[src/rtl/keccak_padder.sv]
// Byte-stream to rate-block transmitter for keccak_buffer.
// Applies Keccak pad10*1 and sequences the block handoff.
module keccak_padder #(
  parameter int IN_BUF_SIZE = 64,
  localparam int WORDS_PER_BLOCK = 1024 / IN_BUF_SIZE,
  localparam int BYTES_PER_WORD = IN_BUF_SIZE / 8,
  localparam int CW = (WORDS_PER_BLOCK > 1) ? $clog2(WORDS_PER_BLOCK) : 1,
  localparam int BW = $clog2(BYTES_PER_WORD + 1)
) (
  input  logic                   Clock,
  input  logic                   Reset,
  input  logic [IN_BUF_SIZE-1:0] Msg_in,
  input  logic                   Msg_in_valid,
  input  logic                   Msg_in_last,
  input  logic [BW-1:0]          Msg_in_bytes,
  output logic                   Msg_in_ready,
  output logic [IN_BUF_SIZE-1:0] Din_buffer_in,
  output logic                   Din_buffer_in_valid,
  input  logic                   Din_buffer_full,
  input  logic                   Ready,
  output logic                   Last_block,
  input  logic                   Dout_buffer_out_valid,
  output logic                   Busy
);

  typedef enum logic [2:0] {
    S_IDLE,
    S_MSG,
    S_PAD,
    S_LAST,
    S_DRAIN
  } state_t;

  state_t          state_q, state_d;
  logic [CW-1:0]   word_cnt_q, word_cnt_d;
  logic            pad_first_q, pad_first_d;
  logic            dout_seen_q, dout_seen_d;

  logic                   blk_end;
  logic [CW-1:0]          cnt_next;
  logic                   short_last;
  logic [IN_BUF_SIZE-1:0] msg_word;
  logic [IN_BUF_SIZE-1:0] pad_word;
  logic                   msg_ready;
  logic                   out_valid;
  logic [IN_BUF_SIZE-1:0] out_word;

  assign blk_end    = (word_cnt_q == CW'(WORDS_PER_BLOCK - 1));
  assign cnt_next   = blk_end ? '0 : word_cnt_q + 1'b1;
  assign short_last = Msg_in_last && (Msg_in_bytes < BW'(BYTES_PER_WORD));

  always_comb begin
    msg_word = '0;
    for (int i = 0; i < BYTES_PER_WORD; i++) begin
      if (!short_last || i < int'(Msg_in_bytes))
        msg_word[8*i +: 8] = Msg_in[8*i +: 8];
      else if (i == int'(Msg_in_bytes))
        msg_word[8*i +: 8] = 8'h01;
      else
        msg_word[8*i +: 8] = 8'h00;
    end
    if (short_last && blk_end)
      msg_word[IN_BUF_SIZE-1 -: 8] = msg_word[IN_BUF_SIZE-1 -: 8] | 8'h80;
  end

  always_comb begin
    pad_word      = '0;
    pad_word[0]   = pad_first_q;
    if (blk_end)
      pad_word[IN_BUF_SIZE-1 -: 8] = pad_word[IN_BUF_SIZE-1 -: 8] | 8'h80;
  end

  always_comb begin
    state_d     = state_q;
    word_cnt_d  = word_cnt_q;
    pad_first_d = pad_first_q;
    dout_seen_d = dout_seen_q;
    msg_ready   = 1'b0;
    out_valid   = 1'b0;
    out_word    = '0;
    unique case (state_q)
      S_IDLE, S_MSG: begin
        msg_ready = !Din_buffer_full;
        out_valid = Msg_in_valid;
        out_word  = msg_word;
        if (Msg_in_valid && !Din_buffer_full) begin
          word_cnt_d = cnt_next;
          state_d    = S_MSG;
          if (Msg_in_last) begin
            pad_first_d = !short_last;
            if (short_last && blk_end)
              state_d = S_LAST;
            else
              state_d = S_PAD;
          end
        end
      end
      S_PAD: begin
        out_valid = 1'b1;
        out_word  = pad_word;
        if (!Din_buffer_full) begin
          word_cnt_d  = cnt_next;
          pad_first_d = 1'b0;
          if (blk_end)
            state_d = S_LAST;
        end
      end
      S_LAST: begin
        dout_seen_d = 1'b0;
        if (Ready && Din_buffer_full)
          state_d = S_DRAIN;
      end
      S_DRAIN: begin
        // leave only on the falling edge of the digest phase
        if (Dout_buffer_out_valid)
          dout_seen_d = 1'b1;
        else if (dout_seen_q)
          state_d = S_IDLE;
      end
      default: state_d = S_IDLE;
    endcase
  end

  always_ff @(posedge Clock or posedge Reset) begin
    if (Reset) begin
      state_q     <= S_IDLE;
      word_cnt_q  <= '0;
      pad_first_q <= 1'b0;
      dout_seen_q <= 1'b0;
    end else begin
      state_q     <= state_d;
      word_cnt_q  <= word_cnt_d;
      pad_first_q <= pad_first_d;
      dout_seen_q <= dout_seen_d;
    end
  end

  assign Msg_in_ready        = msg_ready && !Reset;
  assign Din_buffer_in_valid = out_valid && !Reset;
  assign Din_buffer_in       = out_word;
  assign Last_block          = (state_q == S_LAST);
  assign Busy                = (state_q != S_IDLE);

endmodule

[config.mk]
export PLATFORM = ihp-sg13g2
export DESIGN_NAME = keccak_padder
export DESIGN_NICKNAME = d
export VERILOG_FILES = /design/src/rtl/keccak_padder.sv
export SDC_FILE = /design/constraint.sdc
export NUM_CORES = 1
export LEC_CHECK = 0
export ABC_AREA = 0
export BUFFER_PORTS_ARGS = -buffer_cell sg13g2_buf_1
export CORE_MARGIN = 22
export CORE_UTILIZATION = 38
export CTS_BUF_LIST = sg13g2_buf_4 sg13g2_buf_8
export CTS_CLUSTER_SIZE = 5
export DETAILED_ROUTE_END_ITERATION = 16
export PLACE_DENSITY = 0.88
export SETUP_SLACK_MARGIN = 0.15
export SLEW_MARGIN = 20
export SYNTH_ARGS = -nofsm -noshare
export SYNTH_HDL_FRONTEND = slang
export SYNTH_SLANG_ARGS = --single-unit
export TNS_END_PERCENT = 10
[constraint.sdc]
create_clock -name Clock -period 1.6 [get_ports Clock]
set_input_delay 0.32 -clock Clock [delete_from_list [all_inputs] [get_ports Clock]]
set_output_delay 0.32 -clock Clock [all_outputs]
set_load 0.02 [all_outputs]
==> metrics, run 1 <==
run status complete, no violations; Yosys cell types 25; Final Wtd Congestion 0.645; final net count 386; worst reg2reg startpoint state_q[0]; Hold Vio Cnt, Final 0; Initial Utilization 0.407; clock buffer depth 2; Metal4 Usage GRT 0; Peak VDD IR 0.00490 V; WP data arrival 1.10 ns; CTS tree done; post-route setup TNS 0 ns; HP Start word_cnt_q[3]; Core Region 0.00438 mm²; maxcap violations 0; startpoint types input port; Final min period 1.42 ns; First DRT Iteration DRCs 64; share of layout cells above drive strength 1 0.0806; final setup fails 0; Layout Area Growth over Synthesis 68.2%; most frequent CP cell buf_1; Post-Synthesis Cell Area 0.00178 mm²; WL per Instance 24.8 µm; vias in the first global route 1,408; syn_nets 227; total number of vias 1,465; initial antenna violation count 0; Worst Max-Slew Pin Slew 0.207 ns; Port Buffers 142; Min-Delay Path Class flip-flop to flip-flop; synthesized instance count 152; Critical Path RT 1.28 ns; Leak 0.103 µW; drt first pass iters 4; Pwr Total 2140 µW; RSZ-0062 raised after global routing yes; max-fanout violation count 0; number of slew-limit violations in the final report 0; Ys Warns 1; reg2reg setup slack 0.56 ns; Row Count 17; CP max stage delay 0.21 ns; maximum number of pins on one net before global-route repair 9; Post-Layout Cell Count 310; reg2reg end word_cnt_q[3]; die footprint 0.0127 mm²; Clock Pin Slew Worst Setup and Hold Paths 0.04 ns; max_slew headroom 0.917; first-pass GRT wire length 11,000 µm; WL final 7700 µm; hold endpoint word_cnt_q[3]; crit-path max FO 8; Worst Skew 0.000300 ns; Synth Register Bits 9; total global-route track usage 0.0815; Clk Latency, worst-skew pair 0.16 ns; TAP cells 0; die height 112 µm; crit path cell chain buf_1, nor2b_2, a21oi_2, buf_1, and2_1, buf_1; DP Cell Count 296; DP Wirelength 6950 µm; worst r2r path cells 4; FMAX 704 MHz; CP Capture Type primary output; CTS Buf Count 3; drt via density 4.73; critical setup path kind input port to primary output; H-tree levels 1; # fillers 242; Tcrit/Tclk final 0.888; post-route antenna net violation count 0; slowest CP cell nor2b_2; IO Pins 143; Synth Area per Inst 11.7 µm²; Metal2 GRT Util 0.208; die width 112 µm; Num Clock Sinks 9; root buffer cell buf_4; worst hold stages 1; antenna diode count 0; GRT overflow 0; Metal3 usage 0.129; GRT Max-Usage Layer Metal2; Seq/Total Area, Yosys 0.247; Cell Pwr Density 715 mW/mm²; DRC 0
-- routing by layer --
layer | part of all wire | vias to the layer above | routed length, µm
Metal3 | 0.45 | 10 | 3470
Metal1 | - | 819 | -
Metal4 | 0.0049 | 0 | 38
Metal5 | 0 | - | 0
Metal2 | 0.54 | 636 | 4190
-- cell usage after synthesis (all sizes together) --
cell type,instances,area (µm²)
a21o,6,76.2
a21oi,9,98.0
a221oi,1,14.5
a22oi,1,10.8
and2,55,499
buf,2,23.6
dfrbpq,9,441
inv,8,43.5
mux2,1,18.1
nand2,6,43.5
nand2b,6,54.4
nand3,1,9.07
nand3b,1,12.7
nand4,2,21.8
nor2,13,98.0
nor2b,10,102
nor3,3,27.2
nor4,2,21.8
o21ai,11,99.8
or2,1,9.07
xnor2,4,58.1
-- flip-flops by register name (all words and copies together), names as in the netlist --
register     count
pad_first_q      1
word_cnt_q       4
state_q          3
dout_seen_q      1
-- stage by stage --
step	setup WS (ns)	area [µm²]	utilization	hold WS, ns
2_1_floorplan	0.342	1780	-	0.261
4_1_cts	0.124	2890	0.660	0.290
6_report	0.179	3000	0.684	0.286
3_5_place_dp	0.117	2820	0.643	0.280
3_3_place_gp	0.130	2820	0.643	0.275
5_1_grt	0.0967	3000	0.684	0.310
-- area by class of cell --
| cell class | instances | area (µm²) | share of cell area |
|---|---|---|---|
| Inverter | 8 | 43.5 | 0.0145 |
| Clock inverter | 1 | 5.44 | 0.00182 |
| Timing Repair Buffer | 156 | 1160 | 0.387 |
| Clock buffer | 3 | 43.5 | 0.0145 |
| Multi-Input combinational cell | 133 | 1300 | 0.434 |
| Sequential cell | 9 | 445 | 0.148 |
-- worst max path at each step --
stage | from | to | slack (ns)
final | Msg_in_last | Din_buffer_in[41] | 0.18
after global routing | Msg_in_bytes[3] | Din_buffer_in[56] | 0.1
after CTS | Msg_in_bytes[3] | Din_buffer_in[7] | 0.12
after detailed placement | Msg_in_bytes[3] | Din_buffer_in[32] | 0.12
after global placement | Msg_in_bytes[3] | Din_buffer_in[32] | 0.13
after floorplan | Msg_in_last | Din_buffer_in[56] | 0.34
-- logic make-up after synthesis --
logic type | count (synthesis) | synth area share
buffers and inverters | 10 | 0.0377
AND/OR/NAND/NOR | 100 | 0.504
flip-flops | 9 | 0.247
AO/OA/AOI/OAI | 28 | 0.168
multiplexers | 1 | 0.0102
XOR/XNOR | 4 | 0.0326
-- layout by cell type, fill, tap and decap left out --
cell type	netlist	final
buf_1	0	149
and2_1	55	55
nor2_1	12	11
o21ai_1	11	11
inv_1	8	9
dfrbpq_1	9	7
a21o_1	6	6
nand2_1	6	6
nor2b_1	7	6
buf_2	1	6
nand2b_1	6	5
a21oi_1	6	5
xnor2_1	4	4
nor2b_2	3	4
a21oi_2	3	4
buf_4	1	3
nor4_1	2	2
nand4_1	2	2
nor2_2	1	2
nor3_1	3	2
dfrbpq_2	0	2
a22oi_1	1	1
nand3b_1	1	1
a221oi_1	1	1
or2_2	0	1
nand2b_2	0	1
nor3_2	0	1
nand3_1	1	1
mux2_1	1	1
buf_8	0	1
-- timing repair --
action,in CTS,in global routing
pin swaps,1,2
endpoints found under the setup margin,63,56
hold buffers,0,0
resized for setup,4,11
setup buffers,2,8
-- worst max-delay path: cells and delay by family --
family,cells,cell delay (ns)
AO/OA/AOI/OAI,1,0.09
buffers and inverters,3,0.37
AND/OR/NAND/NOR,2,0.32
-- power breakdown --
group          switching, µW  total (µW)  internal, µW
Sequential              62.3         521           459
Clock                   48.3         119          70.5
Combinational            891        1500           612
Total                   1000        2140          1140
Power figures use the tool's default switching activity.
==> run 2, diff against run 1 <==
CORE_UTILIZATION = 32   (was 38)
PLACE_DENSITY = 0.79   (was 0.88)
SKIP_CTS_REPAIR_TIMING = 1   (was unset)
clock period = 1.3 ns   (was 1.6 ns; I/O delays follow)
==> run 2 against run 1 <==
Critical path depth unchanged; register-to-register slack got worse by 0.29 ns; cell area increased by 15%; clock power increased by 26%; sequential power increased by 21%; combinational power increased by 60%; sequential share of layout area decreased by 2.0 points; count of clock-buffer cells in the layout unchanged; the run now ends with negative setup slack unresolved; utilization decreased by 3.7 points; worst hold slack improved by 0.012 ns.
==> metrics, run 2 (synthesis results as in run 1) <==
DP Wirelength 6910 µm; slowest CP cell dfrbpq_2; final setup fails 10; total global-route track usage 0.0714; Final Wtd Congestion 0.609; clock buffer depth 2; reg2reg end state_q[0]; Cell Pwr Density 919 mW/mm²; # fillers 317; Largest regs word_cnt_q x4, state_q x3; Pwr Total 3180 µW; CP max stage delay 0.18 ns; Clock Power Share 0.047; max reg flops 4; critical setup path kind flip-flop to primary output; post-route antenna net violation count 0; Worst Skew 0.000802 ns; Register Area 443 µm²; worst r2r path cells 6; number of slew-limit violations in the final report 0; crit path cell chain or2_2, a21oi_2, nor2b_2, buf_8, and2_1, buf_8; root buffer cell buf_4; antenna diode count 0; Layout Area Growth over Synthesis 94.1%; worst hold slack 0.297 ns; TAP cells 0; maxcap violations 0; RSZ-0062 raised after global routing yes; WL per Instance 27.0 µm; worst reg2reg startpoint state_q[1]; Row Count 19; Leak 0.145 µW; vias in the first global route 1,517; reg2reg setup slack 0.27 ns; most frequent cells in the layout 110 x buf_1, 55 x and2_1, 28 x buf_2; IO Pins 143; max_slew headroom 0.909; GRT overflow 0; placed cell areas 0.00290 mm²; final net count 391; hold endpoint word_cnt_q[3]; die height 119 µm; initial antenna violation count 0; DP Cell Count 306; total number of vias 1,598; Int Pwr 1830 µW; max-fanout violation count 0; die width 119 µm; Num Clock Sinks 9; first-pass GRT wire length 11,000 µm; Final min period 1.33 ns; run status finished, violations left; commonest non-fill, non-tap cell in the layout buf_1; Reg power frac 0.198; Port Buffers 142; WP data arrival 1.07 ns; DRC 0; drt first pass iters 4; drt via density 5.07; CP Capture Type primary output; crit-path max FO 7; Initial Utilization 0.333; CP delay by family, top simple AND/OR/NAND/NOR gates; CP bufs+invs 2; CP Launch Point state_q[1]; Post-Place Worst Slack -0.0171 ns; Top reg by flops word_cnt_q; Tcrit/Tclk final 1.02; P_sw 1350 µW; startpoint types flip-flop; Min-Delay Path Class flip-flop to flip-flop; Final Instance Area 0.00346 mm²; die footprint 0.0141 mm²; WL final 8500 µm; maximum number of pins on one net before global-route repair 9; worst hold stages 1; share of layout cells above drive strength 1 0.244; CTS tree done; Hold Vio Cnt, Final 0; failing checks negative setup slack; final worst setup slack -0.0320 ns; most frequent CP cell buf_8; First DRT Iteration DRCs 81; Critical Path RT 1.04 ns; Clock Pin Slew Worst Setup and Hold Paths 0.04 ns; combinational share of power 0.755; Peak VDD IR 0.00616 V; HP Start word_cnt_q[3]; Sw Ratio 0.423; CTS Buf Count 3; Clk Latency, worst-skew pair 0.16 ns; Core Region 0.00534 mm²; H-tree levels 1; Post-Layout Cell Count 315; Multi-input gate area 0.00134 mm²; Worst Max-Slew Pin Slew 0.229 ns; FMAX 751 MHz
-- run 2: cell types whose count changed in the layout (fill, tap and decap cells not counted), sizes merged --
cell and delta:
buf +5
-- run 2: worst reg2reg max path, delay by kind of cell, from the launching register on --
family | cells | stage delay (ns)
AO/OA/AOI/OAI | 1 | 0.21
multiplexers | 1 | 0.20
buffers and inverters | 2 | 0.19
flip-flops | 1 | 0.18
AND/OR/NAND/NOR | 2 | 0.12
-- run 2: power by group through the flow --
stage | clock network [µW] | logic, µW | registers (µW)
floorplan | 0 | 1200 | 619
global placement | 0 | 1770 | 627
detailed placement | 0 | 1800 | 631
CTS | 152 | 1810 | 627
global route | 163 | 2560 | 636
finish | 150 | 2400 | 629
-- run 2: layer usage --
metal / GRT usage / up-vias / routed length (µm)
Metal1: - / 831 / -
Metal2: 0.190 / 730 / 4940
Metal3: 0.107 / 37 / 3450
Metal4: 0 / 0 / 107
Metal5: 0 / - / 0
-- run 2: worst max path at each step --
| stage | endpoint | slack (ns) | depth (start not counted) |
|---|---|---|---|
| floorplan | Din_buffer_in[24] | 0.12 | 5 |
| global placement | Din_buffer_in[18] | 0.03 | 7 |
| detailed placement | Din_buffer_in[24] | -0.02 | 7 |
| CTS | Din_buffer_in[56] | -0.09 | 5 |
| global route | Din_buffer_in[56] | -0.09 | 5 |
| finish | Din_buffer_in[18] | -0.03 | 6 |
-- run 2: stage by stage --
stage                     TNS [ns]  utilization
after floorplan                  0            -
after global placement           0        0.542
after detailed placement   -0.0921        0.542
after CTS                    -1.64        0.551
after global routing         -1.80        0.647
final                       -0.134        0.647
-- run 2: cell type report --
class	instances	area share
inverters	8	0.0126
repair buffers	161	0.459
clock inverters	1	0.00157
flip-flops and latches	9	0.128
clock buffers	3	0.0126
multi-input cells	133	0.387
==> run 3, diff against run 2 <==
CELL_PAD_IN_SITES_DETAIL_PLACEMENT = 1   (was unset)
CELL_PAD_IN_SITES_GLOBAL_PLACEMENT = 1   (was unset)
CORE_UTILIZATION = 20   (was 32)
PLACE_DENSITY = unset   (was 0.79)
PLACE_DENSITY_LB_ADDON = 0.1   (was unset)
TNS_END_PERCENT = 50   (was 10)
==> run 3 against run 2 <==
The flow now finishes without violations; cell area grew 6.7%; flip-flop and latch count unchanged; fmax up 2.5%; register-to-register slack lost 0.05 ns; clock skew grew 0.0017 ns; sequential power is 1% lower; power up 3.6%; clock power fell by 4%; utilization is 21 points lower; critical path depth is the same; non-clock buffer count rose by 5; routed wire length up 6.3%; critical path type unchanged; critical endpoint is now Din_buffer_in[34].
==> metrics, run 3 (synthesis results as in run 1) <==
max_slew headroom 0.914; Clk Latency, worst-skew pair 0.16 ns; die width 138 µm; GRT overflow 0; worst reg2reg startpoint state_q[2]; die height 138 µm; Final Wtd Congestion 0.637; max-fanout violation count 0; First DRT Iteration DRCs 48; run status complete, no violations; commonest non-fill, non-tap cell in the layout buf_1; drt first pass iters 4; Core Region 0.00853 mm²; share of layout cells above drive strength 1 0.269; Initial Utilization 0.209; final worst setup slack 0.000983 ns; FMAX 770 MHz; Final min period 1.30 ns; Row Count 24; final net count 396; DRC 0; Sw Ratio 0.406; Worst Skew 0.00249 ns; Post-Place Worst Slack -0.0130 ns; Int Pwr 1950 µW; startpoint types flip-flop; maximum number of pins on one net before global-route repair 9; Worst Max-Slew Pin Slew 0.217 ns; Critical Path RT 1.04 ns; Min-Delay Path Class flip-flop to flip-flop; worst r2r path cells 6; WL final 9040 µm; critical setup path kind flip-flop to primary output; total global-route track usage 0.0562; WP data arrival 1.04 ns; root buffer cell buf_4; Clock Pin Slew Worst Setup and Hold Paths 0.04 ns; max reg flops 4; Leak 0.304 µW; clock buffer depth 2; reg2reg end state_q[0]; Clock Power Share 0.044; first-pass GRT wire length 11,700 µm; CP Capture Type primary output; Top reg by flops word_cnt_q; WL Metal2 5430 µm; WL per Instance 28.2 µm; antenna diode count 0; Layout Area Growth over Synthesis 107%; Metal3 routed WL 3580 µm; most frequent cells in the layout 106 x buf_1, 55 x and2_1, 32 x buf_8; final setup fails 0; Num Clock Sinks 9; worst hold slack 0.285 ns; total number of vias 1,512; CTS Buf Count 3; IO Pins 143; Metal4 routed wirelength 26 µm; Tcrit/Tclk final 0.999; Largest regs word_cnt_q x4, state_q x3; die footprint 0.0192 mm²; CTS tree done; drt via density 4.73; P_sw 1340 µW; HP Start word_cnt_q[3]; Port Buffers 142; maxcap violations 0; reg2reg setup slack 0.22 ns; # fillers 660; Cell Pwr Density 891 mW/mm²; post-route antenna net violation count 0; vias in the first global route 1,470; TAP cells 0; crit-path max FO 8; initial antenna violation count 0; post-layout util 0.432; RSZ-0062 raised after global routing yes; Reg power frac 0.189; number of slew-limit violations in the final report 0; H-tree levels 1; Hold Vio Cnt, Final 0; worst hold stages 1; hold endpoint word_cnt_q[3]; Peak VDD IR 0.00708 V; combinational share of power 0.768; DP Wirelength 7720 µm
run 3: cell types whose count changed in the layout (fill, tap and decap cells not counted), moves of 2 or more:
cell	previous run	this run
a21oi_1	4	6
buf_4	4	6
buf_1	110	106
dfrbpq_2	1	5
buf_2	28	24
nor2_1	6	8
buf_8	22	32
dfrbpq_1	8	4
nor2_2	7	5
a21oi_2	5	3
run 3: layer usage:
metal   GRT usage  part of all wire  vias to the layer above
Metal1          -                 -                      838
Metal2      0.149              0.60                      664
Metal3     0.0840              0.40                       10
Metal4          0            0.0029                        0
Metal5          0                 0                        -
run 3: worst max path at each step:
| stage | start | end | slack (ns) | cells after the start |
|---|---|---|---|---|
| floorplan | state_q[1] | Din_buffer_in[24] | 0.12 | 5 |
| detailed placement | Msg_in_bytes[3] | Din_buffer_in[32] | -0.01 | 6 |
| global placement | Msg_in_bytes[3] | Din_buffer_in[1] | -0.005 | 6 |
| finish | state_q[1] | Din_buffer_in[34] | 0.001 | 6 |
| global route | state_q[1] | Din_buffer_in[24] | -0.05 | 5 |
| CTS | state_q[2] | Din_buffer_in[57] | -0.08 | 5 |
run 3: power by group through the flow:
stage	registers (µW)	clock network (µW)	logic [µW]
6_report	621	144	2530
5_1_grt	631	156	2710
4_1_cts	615	148	1860
3_5_place_dp	619	0	1860
3_3_place_gp	618	0	1850
2_1_floorplan	619	0	1200
run 3: critical path, stage by stage, from the launching register on:
cell and delay (ns):
dfrbpq_1 0.18, or2_2 0.17, buf_4 0.10, a21oi_1 0.08, buf_4 0.13, and2_1 0.13, buf_8 0.09
run 3: final cells by class:
type                            count  area (µm²)  share of cell area
Clock inverter                      1        5.44             0.00147
Timing Repair Buffer              166        1830               0.496
Clock buffer                        3        43.5              0.0118
Multi-Input combinational cell    133        1320               0.357
Sequential cell                     9         450               0.122
Inverter                            8        43.5              0.0118
run 3: per-stage QoR:
step | area, µm² | TNS, ns | instances | power, µW
after floorplan | 1790 | 0 | 152 | 1820
after global placement | 2920 | -0.0185 | 308 | 2470
after detailed placement | 2920 | -0.0576 | 308 | 2480
after CTS | 2970 | -1.74 | 312 | 2630
after global routing | 3690 | -0.716 | 320 | 3490
final | 3690 | 0 | 320 | 3290
